This run uses the IHP SG13G2 PDK with a modified .lib file. The gates' delay, capacitance and power values were changed, so the results differ from those of the original IHP SG13G2. The other PDK files (.lef, .gds, wire RC) are unchanged.

## src/rtl/bcd_to_unsigned_pkg.sv

```systemverilog
// Shared BCD constants, FSM state type and helpers for the BCD
// converter pair (bcd_to_unsigned and unsigned_to_bcd).
package bcd_pkg;

    typedef enum logic {
        IDLE  = 1'b0,
        SHIFT = 1'b1
    } state_t;

    localparam int BCD_DIGIT_W = 4;
    localparam int DIGIT_MAX   = 9;

    // Forward double dabble adds 3 at >=5; reverse subtracts 3 at >=8.
    localparam logic [BCD_DIGIT_W-1:0] ADD3_THRESH = 4'd5;
    localparam logic [BCD_DIGIT_W-1:0] SUB3_THRESH = 4'd8;
    localparam logic [BCD_DIGIT_W-1:0] CORR_VAL    = 4'd3;

    function automatic logic digit_valid(
        input logic [BCD_DIGIT_W-1:0] d
    );
        return d <= DIGIT_MAX[BCD_DIGIT_W-1:0];
    endfunction

    // Smallest W with 2^W >= 10^n, i.e. 2^W > 10^n - 1.
    function automatic int bin_width_for(input int n);
        logic [255:0] v;
        int           w;
        v = 256'd1;
        for (int i = 0; i < n; i++) begin
            v = v * 256'd10;
        end
        w = 0;
        while ((256'd1 << w) < v) begin
            w++;
        end
        return w;
    endfunction

endpackage

```

## src/rtl/bcd_digit_sub3.sv

```systemverilog
// Per-digit reverse double dabble correction: subtract 3 when >= 8.
module bcd_digit_sub3
    import bcd_pkg::*;
(
    input  logic [BCD_DIGIT_W-1:0] i_d,
    output logic [BCD_DIGIT_W-1:0] o_d
);

    assign o_d = (i_d >= SUB3_THRESH) ? (i_d - CORR_VAL) : i_d;

endmodule

```

## src/rtl/bcd_to_unsigned.sv

```systemverilog
// Sequential packed-BCD to binary converter (reverse double dabble).
// Optional one-cycle done pulse: define BCD_TO_UNSIGNED_DONE_PULSE_EN.
module bcd_to_unsigned
    import bcd_pkg::*;
#(
    parameter int N_DIGITS = 8,
    parameter int OUT_W    = 32
) (
    input  logic                          clk,
    input  logic                          reset,
    input  logic                          trigger,
    input  logic [BCD_DIGIT_W*N_DIGITS-1:0] in,
    output logic                          idle,
    output logic [OUT_W-1:0]              out,
    output logic                          error
`ifdef BCD_TO_UNSIGNED_DONE_PULSE_EN
    ,
    output logic                          done
`endif
);

    localparam int W     = BCD_DIGIT_W * N_DIGITS;
    localparam int CNT_W = (W > 1) ? $clog2(W) : 1;
    localparam int EXT_W = (OUT_W > W) ? OUT_W : W;

    generate
        if (OUT_W < bin_width_for(N_DIGITS)) begin : g_width_chk
            $error("bcd_to_unsigned: OUT_W too small for N_DIGITS");
        end
    endgenerate

    state_t             r_state;
    logic [W-1:0]       r_bcd;
    logic [W-1:0]       r_bin;
    logic [CNT_W-1:0]   r_cnt;
    logic               r_inv;
    logic               r_idle;
    logic [OUT_W-1:0]   r_out;
    logic               r_err;

    logic [2*W-1:0]     w_shift;
    logic [W-1:0]       w_bcd_shift;
    logic [W-1:0]       w_bcd_next;
    logic [W-1:0]       w_bin_next;
    logic [EXT_W-1:0]   w_bin_ext;
    logic               w_inv;
    logic               w_last;

    assign w_shift     = {r_bcd, r_bin} >> 1;
    assign w_bcd_shift = w_shift[2*W-1:W];
    assign w_bin_next  = w_shift[W-1:0];
    assign w_bin_ext   = EXT_W'(w_bin_next);
    assign w_last      = (r_cnt == CNT_W'(W - 1));

    genvar g;
    generate
        for (g = 0; g < N_DIGITS; g++) begin : g_dig
            bcd_digit_sub3 u_sub3 (
                .i_d (w_bcd_shift[g*BCD_DIGIT_W +: BCD_DIGIT_W]),
                .o_d (w_bcd_next[g*BCD_DIGIT_W +: BCD_DIGIT_W])
            );
        end
    endgenerate

    // Any non-decimal nibble poisons the whole conversion.
    always_comb begin
        w_inv = 1'b0;
        for (int i = 0; i < N_DIGITS; i++) begin
            if (!digit_valid(in[i*BCD_DIGIT_W +: BCD_DIGIT_W])) begin
                w_inv = 1'b1;
            end
        end
    end

    always_ff @(posedge clk or negedge reset) begin
        if (!reset) begin
            r_state <= IDLE;
            r_bcd   <= '0;
            r_bin   <= '0;
            r_cnt   <= '0;
            r_inv   <= 1'b0;
            r_idle  <= 1'b1;
            r_out   <= '0;
            r_err   <= 1'b0;
        end else begin
            unique case (r_state)
                IDLE: begin
                    if (trigger) begin
                        r_bcd   <= in;
                        r_bin   <= '0;
                        r_cnt   <= '0;
                        r_inv   <= w_inv;
                        r_idle  <= 1'b0;
                        r_state <= SHIFT;
                    end
                end
                SHIFT: begin
                    r_bcd <= w_bcd_next;
                    r_bin <= w_bin_next;
                    r_cnt <= r_cnt + 1'b1;
                    if (w_last) begin
                        r_out   <= r_inv ? '0 : w_bin_ext[OUT_W-1:0];
                        r_err   <= r_inv;
                        r_idle  <= 1'b1;
                        r_state <= IDLE;
                    end
                end
                default: begin
                    r_state <= IDLE;
                    r_idle  <= 1'b1;
                end
            endcase
        end
    end

    assign idle  = r_idle;
    assign out   = r_out;
    assign error = r_err;

`ifdef BCD_TO_UNSIGNED_DONE_PULSE_EN
    logic r_done;

    always_ff @(posedge clk or negedge reset) begin
        if (!reset) begin
            r_done <= 1'b0;
        end else begin
            r_done <= (r_state == SHIFT) && w_last;
        end
    end

    assign done = r_done;
`endif

endmodule

```

## config.mk

```make
export PLATFORM = ihp-sg13g2
export DESIGN_NAME = bcd_to_unsigned
export DESIGN_NICKNAME = d
export VERILOG_FILES = /design/src/rtl/bcd_to_unsigned_pkg.sv /design/src/rtl/bcd_digit_sub3.sv /design/src/rtl/bcd_to_unsigned.sv
export SDC_FILE = /design/constraint.sdc
export NUM_CORES = 1
export LEC_CHECK = 0
export BUFFER_PORTS_ARGS = -buffer_cell sg13g2_buf_2
export CAP_MARGIN = 20
export CELL_PAD_IN_SITES_DETAIL_PLACEMENT = 1
export CELL_PAD_IN_SITES_GLOBAL_PLACEMENT = 1
export CORE_UTILIZATION = 47
export CTS_CLUSTER_DIAMETER = 200
export DETAILED_ROUTE_END_ITERATION = 8
export LIB_FILES = /design/modified/sg13g2_stdcell_typ_1p20V_25C.lib
export PLACE_DENSITY = 0.87
export SYNTH_ARGS = -nofsm -noshare
export SYNTH_HDL_FRONTEND = slang
export SYNTH_SLANG_ARGS = --single-unit
```

## constraint.sdc

```tcl
create_clock -name clk -period 2.1 [get_ports clk]
set_input_delay 0.21 -clock clk [delete_from_list [all_inputs] [get_ports clk]]
set_output_delay 0.21 -clock clk [all_outputs]
set_load 0.05 [all_outputs]
```

## ihp-sg13g2_excerpts/config.mk

```make
# Some lines of ihp-sg13g2/config.mk
# The design's config.mk overrides what is set with ?=.
export DONT_USE_CELLS += \
sg13g2_lgcp_1 \
sg13g2_sighold \
sg13g2_slgcp_1 \
sg13g2_dfrbp_2
export IO_PLACER_V ?= Metal2
export IO_PLACER_H ?= Metal3
export MIN_ROUTING_LAYER    ?= Metal2
export MAX_ROUTING_LAYER    ?= Metal5
```

## ihp-sg13g2_excerpts/tech.lef

```lef
# Some lines of ihp-sg13g2/lef/sg13g2_tech.lef
LAYER Metal2
  TYPE ROUTING ;
  DIRECTION VERTICAL ;
  PITCH 0.48 ;
  WIDTH 0.20 ;
END Metal2
LAYER Metal3
  TYPE ROUTING ;
  DIRECTION HORIZONTAL ;
  PITCH 0.42 ;
  WIDTH 0.20 ;
END Metal3
LAYER Metal4
  TYPE ROUTING ;
  DIRECTION VERTICAL ;
  PITCH 0.48 ;
  WIDTH 0.20 ;
END Metal4
LAYER Metal5
  TYPE ROUTING ;
  DIRECTION HORIZONTAL ;
  PITCH 0.42 ;
  WIDTH 0.20 ;
END Metal5
# Some lines of ihp-sg13g2/lef/sg13g2_stdcell.lef
SITE CoreSite
  CLASS CORE ;
  SIZE 0.48 BY 3.78 ;
END CoreSite
```

## ihp-sg13g2_excerpts/setRC.tcl

```tcl
# Some lines of ihp-sg13g2/setRC.tcl
# Resistance in kohm and capacitance in pF, per um of wire. Final timing uses extracted values instead.
set_layer_rc -layer Metal2 -resistance 2.53519E-03 -capacitance 1.69121E-04
set_layer_rc -layer Metal3 -resistance 1.54329E-03 -capacitance 1.82832E-04
set_layer_rc -layer Metal4 -resistance 6.31424E-04 -capacitance 1.66454E-04
set_layer_rc -layer Metal5 -resistance 6.84051E-04 -capacitance 8.57431E-05
set_wire_rc -signal -resistance 2.07259E-03 -capacitance 1.73072E-04
set_wire_rc -clock -resistance 2.48603E-03 -capacitance 1.44812E-04
```

## ihp-sg13g2_excerpts/modified/cells.lib

```liberty
/* Modified .lib (not the original IHP SG13G2 values) */
/* Excerpt of the modified library that the flow read. Cells: for some kinds of gate, the type with
   the most instances after synthesis of run 1. It also covers part of the worst setup path after
   synthesis of run 1. Some of that path's arcs have their delay table, with only the index points
   near the path's slews and loads. Of an arc's conditions, only those that set its delay on the
   path are kept. The other tables are samples, cut to their first index points. Other cells,
   attributes and tables are omitted. */
/* /design/modified/sg13g2_stdcell_typ_1p20V_25C.lib (modified) */
library (sg13g2_stdcell_typ_1p20V_25C) {
  delay_model : table_lookup;
  capacitive_load_unit (1,pf);
  leakage_power_unit : "1pW";
  time_unit : "1ns";
  voltage_unit : "1V";
  nom_voltage : 1.2;
  power_lut_template (POWER_7x7ds1) {
    variable_1 : input_transition_time;
    variable_2 : total_output_net_capacitance;
  }
  lu_table_template (TIMING_DELAY_7x7ds1) {
    variable_1 : input_net_transition;
    variable_2 : total_output_net_capacitance;
  }
  power_lut_template (passive_POWER_7x1ds1) {
    variable_1 : input_transition_time;
  }
  cell (sg13g2_a21oi_1) {
    area : 9.072;
    cell_leakage_power : 98.4502;
    pin (Y) {
      direction : "output";
      function : "!((A1*A2)+B1)";
      timing () {
        related_pin : "A1";
        timing_sense : negative_unate;
        timing_type : combinational;
        cell_rise (TIMING_DELAY_7x7ds1) {
          index_1 ("0.0186, 0.0966, 0.174");
          index_2 ("0.001, 0.0234");
          values ( \
            "0.0525394, 0.200147", \
            "0.0813655, 0.236501", \
            "0.097145, 0.267066" \
          );
        }
      }
    }
    pin (A1) {
      direction : "input";
      capacitance : 0.00346601;
    }
    pin (A2) {
      direction : "input";
      capacitance : 0.00350691;
    }
    pin (B1) {
      direction : "input";
      capacitance : 0.00331003;
    }
  }
  cell (sg13g2_and2_1) {
    area : 9.072;
    cell_leakage_power : 125.225;
    pin (X) {
      direction : "output";
      function : "(A*B)";
      timing () {
        related_pin : "A";
        timing_sense : positive_unate;
        timing_type : combinational;
        cell_rise (TIMING_DELAY_7x7ds1) {
          index_1 ("0.0186, 0.0966");
          index_2 ("0.001, 0.0234");
          values ( \
            "0.08022, 0.163449", \
            "0.11917, 0.203576" \
          );
        }
      }
    }
    pin (A) {
      direction : "input";
      capacitance : 0.00282224;
    }
    pin (B) {
      direction : "input";
      capacitance : 0.00281509;
    }
  }
  cell (sg13g2_buf_1) {
    area : 7.2576;
    cell_leakage_power : 145.618;
    pin (X) {
      direction : "output";
      function : "A";
    }
    pin (A) {
      direction : "input";
      capacitance : 0.00230866;
    }
  }
  cell (sg13g2_buf_16) {
    area : 45.36;
    pin (X) {
      direction : "output";
      function : "A";
      timing () {
        related_pin : "A";
        timing_sense : positive_unate;
        timing_type : combinational;
        cell_rise (TIMING_DELAY_7x7ds1) {
          index_1 ("0.0186, 0.0966");
          index_2 ("0.001, 0.3744, 0.624");
          values ( \
            "0.0783574, 0.181919, 0.243604", \
            "0.131054, 0.236286, 0.297842" \
          );
        }
      }
    }
    pin (A) {
      direction : "input";
      capacitance : 0.0173909;
    }
  }
  cell (sg13g2_buf_8) {
    area : 23.5872;
    pin (X) {
      direction : "output";
      function : "A";
      timing () {
        related_pin : "A";
        timing_sense : positive_unate;
        timing_type : combinational;
        cell_rise (TIMING_DELAY_7x7ds1) {
          index_1 ("0.0186, 0.0966, 0.174, 0.3294, 0.6408");
          index_2 ("0.001, 0.1872");
          values ( \
            "0.0782186, 0.180195", \
            "0.13115, 0.234773", \
            "0.165586, 0.271958", \
            "0.215382, 0.328002", \
            "0.284038, 0.410036" \
          );
        }
      }
    }
    pin (A) {
      direction : "input";
      capacitance : 0.0087371;
    }
  }
  cell (sg13g2_dfrbpq_1) {
    area : 48.9888;
    cell_leakage_power : 633.04;
    pin (Q) {
      direction : "output";
      function : "IQ";
      timing () {
        related_pin : "CLK";
        timing_sense : non_unate;
        timing_type : rising_edge;
        cell_rise (TIMING_DELAY_7x7ds1) {
          index_1 ("0.0186, 0.0966");
          index_2 ("0.001, 0.0234");
          values ( \
            "0.204769, 0.290238", \
            "0.253987, 0.34021" \
          );
        }
      }
    }
    pin (CLK) {
      direction : "input";
      capacitance : 0.00312974;
      internal_power () {
        rise_power (passive_POWER_7x1ds1) {
          index_1 ("0.0186, 0.0966");
          values ( \
            "0.0110468, 0.0106605" \
          );
        }
      }
    }
    pin (D) {
      direction : "input";
      capacitance : 0.00160417;
    }
    pin (RESET_B) {
      direction : "input";
      capacitance : 0.00574793;
    }
    ff (IQ,IQN) {
      clear : "RESET_B'";
      clocked_on : "CLK";
      next_state : "D";
    }
  }
  cell (sg13g2_inv_1) {
    area : 5.4432;
    cell_leakage_power : 85.0543;
    pin (Y) {
      direction : "output";
      function : "!(A)";
      timing () {
        related_pin : "A";
        timing_sense : negative_unate;
        timing_type : combinational;
        cell_rise (TIMING_DELAY_7x7ds1) {
          index_1 ("0.0186, 0.0966, 0.174");
          index_2 ("0.001, 0.0234");
          values ( \
            "0.0238551, 0.0984804", \
            "0.0462067, 0.14776", \
            "0.0573728, 0.186795" \
          );
        }
      }
    }
    pin (A) {
      direction : "input";
      capacitance : 0.00369901;
    }
  }
  cell (sg13g2_mux2_1) {
    area : 18.144;
    cell_leakage_power : 169.974;
    pin (X) {
      direction : "output";
      function : "(!S*A0)+(S*A1)";
      timing () {
        related_pin : "S";
        timing_sense : negative_unate;
        timing_type : combinational;
        when : "(A0 * !A1)";
        cell_fall (TIMING_DELAY_7x7ds1) {
          index_1 ("0.0186, 0.0966");
          index_2 ("0.001, 0.0234, 0.039");
          values ( \
            "0.192664, 0.284511, 0.334727", \
            "0.239069, 0.330816, 0.381202" \
          );
        }
      }
      internal_power () {
        related_pin : "S";
        rise_power (POWER_7x7ds1) {
          index_1 ("0.0186, 0.0966");
          index_2 ("0.001, 0.0234");
          values ( \
            "0.00916754, 0.00955194", \
            "0.00907528, 0.0094402" \
          );
        }
      }
    }
    pin (A0) {
      direction : "input";
      capacitance : 0.00383716;
    }
    pin (A1) {
      direction : "input";
      capacitance : 0.00398076;
    }
    pin (S) {
      direction : "input";
      capacitance : 0.00696943;
    }
  }
  cell (sg13g2_nand2_1) {
    area : 7.2576;
    cell_leakage_power : 51.9972;
    pin (Y) {
      direction : "output";
      function : "!(A*B)";
    }
    pin (A) {
      direction : "input";
      capacitance : 0.00294365;
    }
    pin (B) {
      direction : "input";
      capacitance : 0.00303768;
    }
  }
  cell (sg13g2_nand4_1) {
    area : 10.8864;
    pin (Y) {
      direction : "output";
      function : "!(A*B*C*D)";
      timing () {
        related_pin : "B";
        timing_sense : negative_unate;
        timing_type : combinational;
        cell_fall (TIMING_DELAY_7x7ds1) {
          index_1 ("0.0186, 0.0966");
          index_2 ("0.001, 0.0234, 0.039");
          values ( \
            "0.126065, 0.44108, 0.657612", \
            "0.171875, 0.497768, 0.715361" \
          );
        }
      }
    }
    pin (A) {
      direction : "input";
      capacitance : 0.00292845;
    }
    pin (B) {
      direction : "input";
      capacitance : 0.00307055;
    }
    pin (C) {
      direction : "input";
      capacitance : 0.00308965;
    }
    pin (D) {
      direction : "input";
      capacitance : 0.00305933;
    }
  }
  cell (sg13g2_nor2_2) {
    area : 10.8864;
    pin (Y) {
      direction : "output";
      function : "!(A+B)";
      timing () {
        related_pin : "B";
        timing_sense : negative_unate;
        timing_type : combinational;
        cell_rise (TIMING_DELAY_7x7ds1) {
          index_1 ("0.0966, 0.174, 0.3294");
          index_2 ("0.001, 0.0234, 0.039");
          values ( \
            "0.0954321, 0.246498, 0.332861", \
            "0.11497, 0.298984, 0.392986", \
            "0.142066, 0.379244, 0.493371" \
          );
        }
      }
    }
    pin (A) {
      direction : "input";
      capacitance : 0.00620955;
    }
    pin (B) {
      direction : "input";
      capacitance : 0.00599662;
    }
  }
  cell (sg13g2_nor2b_1) {
    area : 9.072;
    cell_leakage_power : 88.5754;
    pin (Y) {
      direction : "output";
      function : "!(A+!B_N)";
    }
    pin (A) {
      direction : "input";
      capacitance : 0.00312812;
    }
    pin (B_N) {
      direction : "input";
      capacitance : 0.00242455;
    }
  }
  cell (sg13g2_o21ai_1) {
    area : 9.072;
    cell_leakage_power : 173.497;
    pin (Y) {
      direction : "output";
      function : "!((A1+A2)*B1)";
      timing () {
        related_pin : "A1";
        timing_sense : negative_unate;
        timing_type : combinational;
        cell_rise (TIMING_DELAY_7x7ds1) {
          index_1 ("0.0186, 0.0966");
          index_2 ("0.001, 0.0234");
          values ( \
            "0.098257, 0.328732", \
            "0.140162, 0.376367" \
          );
        }
      }
      internal_power () {
        related_pin : "B1";
        rise_power (POWER_7x7ds1) {
          index_1 ("0.0186, 0.0966, 0.174");
          index_2 ("0.001, 0.0234, 0.039");
          values ( \
            "0.00101842, 0.00132726, 0.00132267", \
            "0.000926194, 0.00118532, 0.00120876", \
            "0.00101536, 0.00109833, 0.00118033" \
          );
        }
      }
    }
    pin (A1) {
      direction : "input";
      capacitance : 0.00323669;
    }
    pin (A2) {
      direction : "input";
      capacitance : 0.00320698;
    }
    pin (B1) {
      direction : "input";
      capacitance : 0.00308124;
    }
  }
  cell (sg13g2_xnor2_1) {
    area : 14.5152;
    cell_leakage_power : 212.296;
    pin (Y) {
      direction : "output";
      function : "!(A^B)";
      timing () {
        related_pin : "A";
        timing_sense : non_unate;
        timing_type : combinational;
        cell_rise (TIMING_DELAY_7x7ds1) {
          index_1 ("0.0186, 0.0966");
          index_2 ("0.001, 0.0234");
          values ( \
            "0.069083, 0.236747", \
            "0.104061, 0.2776" \
          );
        }
      }
    }
    pin (A) {
      direction : "input";
      capacitance : 0.00646506;
    }
    pin (B) {
      direction : "input";
      capacitance : 0.00585156;
    }
  }
}
```

# results with the modified .lib
== Use of the excerpt's cells after synthesis of run 1 ==
Cells by type
  dfrbpq_1: number 104, area of all instances 5094.8 sq um
  mux2_1: number 56, area of all instances 1016.1 sq um
  o21ai_1: number 53, area of all instances 480.8 sq um
  nand2_1: number 46, area of all instances 333.8 sq um
  nor2b_1: number 42, area of all instances 381.0 sq um
  a21oi_1: number 35, area of all instances 317.5 sq um
  buf_1: number 22, area of all instances 159.7 sq um
  xnor2_1: number 17, area of all instances 246.8 sq um
  and2_1: number 7, area of all instances 63.5 sq um
  inv_1: number 4, area of all instances 21.8 sq um
  buf_16: number 3, area of all instances 136.1 sq um
  buf_8: number 2, area of all instances 47.2 sq um
  nand4_1: number 2, area of all instances 21.8 sq um
  nor2_2: number 1, area of all instances 10.9 sq um
  other types (9): number 91, area of all instances 870.9 sq um
  all cells: number 485, area of all instances 9202.6 sq um

== Cell delays on the worst setup path before layout of run 1 ==
Ideal clock, no wire load.
Start of the path
  path kind: register to register
  clock arrival at the launching flip-flop: 0.0000 ns
Arcs
  dfrbpq_1: pins CLK -> Q, edges rise -> rise, input slew 0.0000 ns, load capacitance 0.0089 pF, cell delay 0.2230 ns, arrival at the output 0.2230 ns
  buf_8: pins A -> X, edges rise -> rise, input slew 0.0621 ns, load capacitance 0.0210 pF, cell delay 0.1188 ns, arrival at the output 0.3419 ns
  nand4_1: pins B -> Y, edges rise -> fall, input slew 0.0364 ns, load capacitance 0.0117 pF, cell delay 0.2877 ns, arrival at the output 0.6296 ns
  nor2_2: pins B -> Y, edges fall -> rise, input slew 0.3018 ns, load capacitance 0.0089 pF, cell delay 0.2174 ns, arrival at the output 0.8470 ns
  buf_8: pins A -> X, edges rise -> rise, input slew 0.1850 ns, load capacitance 0.0882 pF, cell delay 0.2191 ns, arrival at the output 1.0661 ns
  buf_16: pins A -> X, edges rise -> rise, input slew 0.0868 ns, load capacitance 0.0703 pF, cell delay 0.1439 ns, arrival at the output 1.2100 ns
  mux2_1: pins S -> X, edges rise -> fall, input slew 0.0478 ns, load capacitance 0.0016 pF, cell delay 0.2125 ns, arrival at the output 1.4225 ns
At the end point
  arrival: 1.4225 ns
  data required time: 1.9298 ns
  setup slack: 0.5072 ns

# results with the modified .lib
==> results_dict.tcl, run 1 <==
set metrics [dict create \
    relSlewSlack_pct 84.3 \
    gp_congestion 0.508 \
    die_x_um 175 \
    synth_top_area_share_pct 55.4 \
    grtUsageTotal_pct 7.28 \
    violations "fanout limit" \
    drc_errors 0 \
    p_leak_uw 0.569 \
    netlist_top_cells_count "dfrbpq_1 (104), mux2_1 (56), o21ai_1 (53)" \
    hold_violations 0 \
    slew_viol_final 0 \
    critical_path.max_fanout 8 \
    antenna_found_initial 0 \
    drtIter0Drc 166 \
    port_buffers 68 \
    cts_tree "built" \
    cts_resized 0 \
    diodes 0 \
    synth.avg_cell_area_um2 19.0 \
    cts_made_buffers 17 \
    ys_warn_count 1 \
    num_vias 3578 \
    synth_cell_types 23 \
    cts_root_buf "buf_8" \
    syn_nets 520 \
    synthTopCellsByArea "dfrbpq_1 (55%), mux2_1 (11%), o21ai_1 (5.2%)" \
    required_ns 2.38 \
    overflow 0 \
    combPwrFrac_pct 18.3 \
    drive_gt1_share_pct 16.4 \
    num_rows 36 \
    clock_skew_ns 0.00589 \
    h-tree-depth 4 \
    rsz0062_at_grt "no" \
    worstSetupPathType "register to register" \
    coreArea_um2 18900 \
    p_seq_share_pct 57.0 \
    grt_pass1_vias 3948 \
    cap_viol_max_count 0 \
    cp.arrival_ns 2.19 \
    fp.dieH_um 175 \
    path_cells "nand4_1 > nor2_2 > buf_8 > buf_2 > mux2_1" \
    postCtsSetupRepairBufs 0 \
    clk_latency_ns 0.44 \
    yosysMostFrequentCell "dfrbpq_1" \
    cts_hold_buf 0 \
    num-nets-final 638 \
    viasPerCell 5.88 \
    worst_slew_pin_slew_ns 0.394 \
    setup_tns_ns 0 \
    fin_crit_ns 1.91 \
    cts_buffer_depth 2 \
    place_hpwl_um 12100 \
    max_stage_delay_ns 0.38 \
    synth-main-ff-cell "dfrbpq_1" \
    grt_pass1_wl_um 25900 \
    ir_drop_uv 11000 \
    setup_violations 0 \
    syn_to_final_growth_pct 16.4 \
    cp_slowest_cell "nand4_1" \
    drv_fanout 1 \
    start_util_pct 48.6 \
    pwr_density_cell_nw_per_um2 648 \
    utilization_pct 56.6 \
    seq_area_frac_synth_pct 55.4 \
    hp-class "input port to register" \
    period_share_pct 91.2 \
    yosysTopAreaCell "dfrbpq_1" \
    syn_inst 485 \
    nWellTaps 0 \
    internal_power_uw 5300 \
    ys_ff_latch 104 \
    syn_area_um2 9200 \
    io_pins 69 \
    cts.clk_slew.worst_paths_ns 0.05 \
    grt_max_degree 17 \
    clock.fmax_mhz 522 \
    ant_nets 0 \
    firstDrtPassIters 4 \
    swShare_pct 23.7 \
    p_switching_uw 1650 \
    cp-start-kind "register" \
    cts_sinks 104 \
    status "complete, but fails checks" \
    drt_wl_total_um 15900 \
    clockPowerShare_pct 24.7 \
    wire_per_inst_um 26.1 \
    endpoint_kind "register" \
    fp.dieArea_um2 30600 \
]
==> critical path, delay by kind of cell (launching register included) <==
| kind | cells | cell delay, ns |
|---|---|---|
| muxes | 1 | 0.30 |
| DFF | 1 | 0.32 |
| buffers and inverters | 2 | 0.47 |
| and+or+nand+nor | 2 | 0.66 |
==> placed cells by master, fill, tap and decap left out, drive strengths merged, types with 12 or more instances in the layout <==
| master | Yosys | layout |
|---|---|---|
| a21oi | 35 | 35 |
| buf | 33 | 149 |
| dfrbpq | 104 | 104 |
| inv | 4 | 12 |
| mux2 | 61 | 61 |
| nand2 | 46 | 46 |
| nand2b | 38 | 38 |
| nor2 | 31 | 31 |
| nor2b | 42 | 42 |
| o21ai | 53 | 53 |
| xnor2 | 17 | 17 |
==> power groups by stage <==
stage	Clock [uW]	Combinational, uW	Sequential (uW)
3_5_place_dp	0	1260	4000
6_report	1720	1270	3960
4_1_cts	1750	1280	3960
5_1_grt	1830	1420	4020
2_1_floorplan	0	963	3930
3_3_place_gp	0	1180	3970
==> cell families after synthesis <==
group / after synthesis / share of synthesized area (%)
AND/OR/NAND/NOR: 169 / 15.2
flip-flops: 104 / 55.4
AO/OA/AOI/OAI: 90 / 8.93
multiplexers: 61 / 12.1
buffers and inverters: 37 / 4.55
XOR/XNOR: 24 / 3.79
==> layout make-up <==
cell class	count	area (um^2)
fill	1201	8230
sequential	104	5090
multi-input combinational	344	3690
timing repair buffer	132	1120
clock buffer	17	749
clock inverter	8	43.5
inverter	4	21.8
==> worst paths after layout <==
kind	to	startpoint	slack (ns)	depth (start not counted)
setup / recovery	out[22]	r_cnt[0]	0.19	5
hold / removal	r_bcd[31]	in[31]	0.06	3
setup reg to reg	out[22]	r_cnt[0]	0.19	5
hold reg to reg	idle	idle	0.43	2
max in group asynchronous	out[23]	reset	1.21	3
min in group asynchronous	r_bcd[20]	reset	0.36	2
==> sequential cells by signal (all words and copies together), names as in the netlist <==
| signal | count |
|---|---|
| r_bcd | 32 |
| r_state | 1 |
| idle | 1 |
| error | 1 |
| out | 32 |
| r_bin | 31 |
| r_inv | 1 |
| r_cnt | 5 |
==> routing by layer <==
layer	routed length, um	vias to the layer above	global-route usage (%)
Metal1	-	1940	-
Metal2	9230	1616	19.3
Metal3	6580	22	10.8
Metal4	77	0	0.0591
Metal5	0	-	0
==> stage by stage <==
step	total power [uW]	setup WS, ns	instance area [um^2]	hold WS [ns]	instances
floorplan	4900	0.507	9200	0.337	485
global placement	5150	0.258	9920	0.387	584
detailed placement	5260	0.226	9920	0.427	584
CTS	6990	0.180	10700	0.0455	609
global route	7270	0.0710	10700	0.0512	609
finish	6950	0.185	10700	0.0555	609
Note: power is estimated with default switching activity, not from simulation.
==> inputs of run 2 (changes only) <==
- ABC_AREA: default -> 1
- CORE_UTILIZATION: 47 -> 46
- MAX_ROUTING_LAYER: default -> Metal4
- PLACE_DENSITY: 0.87 -> 0.88
# results with the modified .lib
==> run 2 against run 1 <==
The flow still finishes with violations (fanout limit). Register-to-register slack better by 0.06 ns. Global-route usage rose by 3.8 points. Sequential share of layout area grew 3.3 points. Critical path depth unchanged. Die area down 4.9%. Sequential power is 11% higher. Critical path type unchanged.
==> results_dict.tcl, run 2 <==
set metrics [dict create \
    die_x_um 171 \
    cts_hold_buf 16 \
    grt_max_degree 17 \
    start_util_pct 47.4 \
    worst_slew_pin_slew_ns 0.375 \
    hold_violations 0 \
    fp.dieArea_um2 29100 \
    final_cell_mix "dfrbpq_1 (104), a21oi_1 (103), inv_1 (84)" \
    critical_path.max_fanout 8 \
    hp-class "input port to register" \
    wire_per_inst_um 26.1 \
    syn_inst 497 \
    drtIter0Drc 165 \
    ir_drop_uv 4460 \
    swShare_pct 33.1 \
    synth-main-ff-cell "dfrbpq_1" \
    ys_ff_latch 104 \
    endpoint_kind "register" \
    port_buffers 68 \
    h-tree-depth 4 \
    internal_power_uw 5140 \
    drt_wl_total_um 16700 \
    hold_slack_ns 0.0221 \
    synth.avg_cell_area_um2 17.0 \
    path_cells "nand2_2 > nor3_2 > and2_1 > buf_1 > a21oi_1" \
    overflow 0 \
    cp.arrival_ns 2.18 \
    cp-start-kind "register" \
    grt_pass1_vias 4182 \
    clk_latency_ns 0.50 \
    final_area_um2 10000 \
    setup_violations 0 \
    viasPerCell 6.15 \
    status "complete, but fails checks" \
    pwr_density_cell_nw_per_um2 767 \
    dp_slack_ns 0.276 \
    setup_tns_ns 0 \
    num_vias 3950 \
    combPwrFrac_pct 28.7 \
    cts.clk_slew.worst_paths_ns 0.06 \
    rsz0062_at_grt "no" \
    yosysMostFrequentCell "dfrbpq_1" \
    diodes 0 \
    mostFrequentLayoutCell "dfrbpq_1" \
    synth_cell_types 20 \
    cts_made_buffers 17 \
    cts_root_buf "buf_4" \
    dp.cells 601 \
    syn_to_final_growth_pct 18.6 \
    drive_gt1_share_pct 15.1 \
    required_ns 2.43 \
    slew_viol_final 0 \
    antenna_found_initial 0 \
    fp.dieH_um 171 \
    num_rows 35 \
    fin_cells 642 \
    firstDrtPassIters 4 \
    fin_crit_ns 1.85 \
    syn_area_um2 8460 \
    nWellTaps 0 \
    drc_errors 0 \
    synth_top_area_share_pct 60.3 \
    num-nets-final 671 \
    p_seq_share_pct 57.3 \
    worstSetupPathType "register to register" \
    clock.fmax_mhz 540 \
    place_area_um2 9330 \
    seq_area_frac_synth_pct 60.3 \
    gp_congestion 0.643 \
    grt_pass1_wl_um 26900 \
    grtUsageTotal_pct 11.1 \
    cp_slowest_cell "nor3_2" \
    ys_warn_count 1 \
    p_switching_uw 2550 \
    fin_ws_ns 0.247 \
    clockPowerShare_pct 14.0 \
    yosysTopAreaCell "dfrbpq_1" \
    io_pins 69 \
    synthTopCellsByArea "dfrbpq_1 (60%), a21oi_1 (11%), a22oi_1 (7.1%)" \
    cts_sinks 104 \
    coreArea_um2 17800 \
    netlist_top_cells_count "dfrbpq_1 (104), a21oi_1 (103), inv_1 (76)" \
    cts_resized 0 \
    period_share_pct 88.2 \
    place_hpwl_um 12600 \
    cts_buffer_depth 2 \
    relSlewSlack_pct 85.0 \
    max_stage_delay_ns 0.39 \
    p_leak_uw 0.521 \
    clock_skew_ns 0.00413 \
    ant_nets 0 \
    cts_tree "built" \
    syn_nets 532 \
    cap_viol_max_count 0 \
    violations "fanout limit" \
    drv_fanout 1 \
    postCtsSetupRepairBufs 0 \
]
==> run 2: worst max-delay path, delay by kind of cell (launching register included) <==
| kind | cells | cell delay, ns |
|---|---|---|
| DFF | 1 | 0.33 |
| and+or+nand+nor | 3 | 0.90 |
| buffers and inverters | 1 | 0.33 |
| AOI/OAI and AO/OA | 1 | 0.13 |
==> run 2: cells by family (layout without fill, tap and decap cells) <==
family	after synthesis	after routing	synth area share, %
AO/OA/AOI/OAI	187	187	21.4
buffers and inverters	106	251	7.75
flip-flops	104	104	60.3
AND/OR/NAND/NOR	81	81	7.34
XOR/XNOR	19	19	3.26
==> run 2: path summary, 6_finish.rpt <==
check | startpoint | end | slack, ns | cells past startpoint
max | r_state | out[14] | 0.25 | 5
min | in[11] | r_bcd[11] | 0.02 | 3
max reg2reg | r_state | out[14] | 0.25 | 5
min reg2reg | out[23] | out[23] | 0.38 | 2
max in group asynchronous | reset | r_bcd[6] | 1.29 | 3
min in group asynchronous | reset | out[17] | 0.04 | 1
==> run 2: cell type report <==
class / instances / area (um^2)
fill: 1197 / 7810
sequential: 104 / 5090
multi-input combinational: 287 / 2710
timing repair buffer: 150 / 1380
inverter: 76 / 414
clock buffer: 17 / 392
clock inverter: 8 / 43.5
==> run 2: through the flow <==
stage,total power (uW),util (%)
finish,7690,56.2
global route,8120,56.2
CTS,7750,56.2
detailed placement,6640,52.3
global placement,6510,52.3
floorplan,5870,-
==> run 2: power groups by stage <==
stage	Combinational (uW)	Sequential, uW	Clock (uW)
floorplan	1050	4820	0
global placement	2100	4410	0
detailed placement	2190	4450	0
CTS	2230	4410	1100
global route	2460	4480	1170
finish	2210	4410	1080
==> run 2: layer usage <==
| metal | vias up | track usage (%) | wire, um |
|---|---|---|---|
| Metal5 | - | - | 0 |
| Metal4 | 0 | 0 | 241 |
| Metal3 | 50 | 12.3 | 7330 |
| Metal2 | 1860 | 20.7 | 9170 |
| Metal1 | 2040 | - | - |
==> inputs of run 3 (changes only) <==
- CORE_MARGIN: default -> 25
- PLACE_DENSITY: 0.88 -> default
- PLACE_DENSITY_LB_ADDON: default -> 0.1
# results with the modified .lib
==> run 3 against run 2 <==
The flow still finishes with violations (fanout limit). Via count fell by 1.6%. Highest routed layer unchanged. Global-route usage fell by 1.2 points. Worst setup slack better by 0.0031 ns. Final cell count decreased by 0.47%. Core utilization shrank 0.19 points. Clock-buffer cell count is the same. Fmax increased by 0.17%. Critical endpoint unchanged. Wire length rose by 5.0%. Die area is 18% higher. Total power up 0.35%. Non-clock buffer count fell by 3.
==> results_dict.tcl, run 3 (synthesis gave the netlist of run 2 again) <==
set metrics [dict create \
    cts_buffer_depth 2 \
    worst_slew_pin_slew_ns 0.469 \
    port_buffers 68 \
    clk_latency_ns 0.51 \
    cts_made_buffers 17 \
    period_share_pct 88.1 \
    relSlewSlack_pct 81.3 \
    die_x_um 186 \
    start_util_pct 47.4 \
    drv_fanout 1 \
    drc_errors 0 \
    nWellTaps 0 \
    ir_drop_uv 8330 \
    io_pins 69 \
    cts_root_buf "buf_4" \
    utilization_pct 56.0 \
    endpoint_kind "register" \
    slew_viol_final 0 \
    hold_depth 3 \
    overflow 0 \
    status "complete, but fails checks" \
    gp_congestion 0.641 \
    min_to "r_bcd[11]" \
    mostFrequentLayoutCell "dfrbpq_1" \
    drtIter0Drc 210 \
    place_hpwl_um 13400 \
    setup_tns_ns 0 \
    ant_nets 0 \
    cap_viol_max_count 0 \
    setup_violations 0 \
    wire_per_inst_um 27.5 \
    grt_max_degree 17 \
    worstRegToRegCells 6 \
    r2r-start "r_state" \
    coreArea_um2 17800 \
    r2r_slack_ns 0.25 \
    worstSetupPathType "register to register" \
    drive_gt1_share_pct 14.9 \
    violations "fanout limit" \
    critical_path.max_fanout 8 \
    p_leak_uw 0.531 \
    r2r_end "out[14]" \
    cts_sinks 104 \
    cts.clk_slew.worst_paths_ns 0.06 \
    grtUsageTotal_pct 9.85 \
    antenna_found_initial 0 \
    cp.arrival_ns 2.19 \
    rsz0062_at_grt "no" \
    num_vias 3885 \
    required_ns 2.44 \
    fp.dieArea_um2 34400 \
    num_rows 35 \
    final_cell_mix "dfrbpq_1 (104), a21oi_1 (103), inv_1 (84)" \
    viasPerCell 6.08 \
    syn_to_final_growth_pct 18.2 \
    grt_pass1_wl_um 28200 \
    firstDrtPassIters 4 \
    grt_pass1_vias 4309 \
    fin_crit_ns 1.85 \
    pwr_density_cell_nw_per_um2 773 \
    drt_wl_total_um 17600 \
    clock_skew_ns 0.00651 \
    hold_path.startpoint "in[11]" \
    cts_tree "built" \
    clock.fmax_mhz 541 \
    h-tree-depth 4 \
    num-nets-final 668 \
    cp-start-kind "register" \
    hp-class "input port to register" \
    diodes 0 \
    hold_violations 0 \
    fp.dieH_um 186 \
]
## run 3: cell types whose count changed in the layout (fill, tap and decap cells not counted)
cell	before	now
dlygate4sd3_1	16	14
buf_4	2	1
buf_8	16	17
buf_1	56	57
buf_2	77	75
## run 3: worst max-delay path: stages, from the launching register on
cell      delay [ns]
dfrbpq_1        0.38
nand2_2         0.18
nor3_2          0.24
buf_1           0.30
buf_1           0.35
a21oi_1         0.16
a21oi_1         0.09
## run 3: how the worst max path moves through the flow
stage	from	end	slack, ns	cells after the start
final	r_state	out[14]	0.25	6
after global routing	r_state	r_bin[18]	0.04	5
after CTS	r_state	r_bcd[15]	0.20	5
after detailed placement	r_state	r_bin[17]	0.23	5
after global placement	r_state	r_bin[18]	0.34	5
after floorplan	r_state	out[10]	0.47	7
## run 3: final cells by class
type                            instances  area, um^2
Clock buffer                           17         392
Inverter                               76         414
Timing Repair Buffer                  147        1350
Fill cell                            1198        7850
Clock inverter                          8        43.5
Multi-Input combinational cell        287        2710
Sequential cell                       104        5090
## run 3: metal layers
layer / wire [um] / GRT usage (%) / vias up
Metal1: - / - / 2030
Metal2: 9830 / 18.0 / 1817
Metal3: 7620 / 11.2 / 38
Metal4: 133 / 0 / 0
Metal5: 0 / - / -
## run 3: what timing repair did
item                                   4_1_cts  5_1_grt
setup buffers                                0        0
setup endpoints to repair                    0        1
endpoints found under the hold margin       14        0
hold buffers                                14        0
gates resized for setup                      0        1
## run 3: power by group
group | switching, uW | total (uW) | internal (uW)
Sequential | 465 | 4400 | 3930
Clock | 529 | 1100 | 571
Combinational | 1580 | 2220 | 638
## run 3: per-stage QoR
stage               total power, uW  instance area, um^2  setup slack (ns)  instances  hold WS (ns)
floorplan                      5870                 8460             0.472        497         0.337
global placement               6560                 9330             0.336        600         0.355
detailed placement             6670                 9330             0.231        600         0.358
CTS                            7780                 9990             0.201        639     0.0000743
global route                   8160                10000            0.0380        639        0.0236
finish                         7720                10000             0.250        639        0.0228
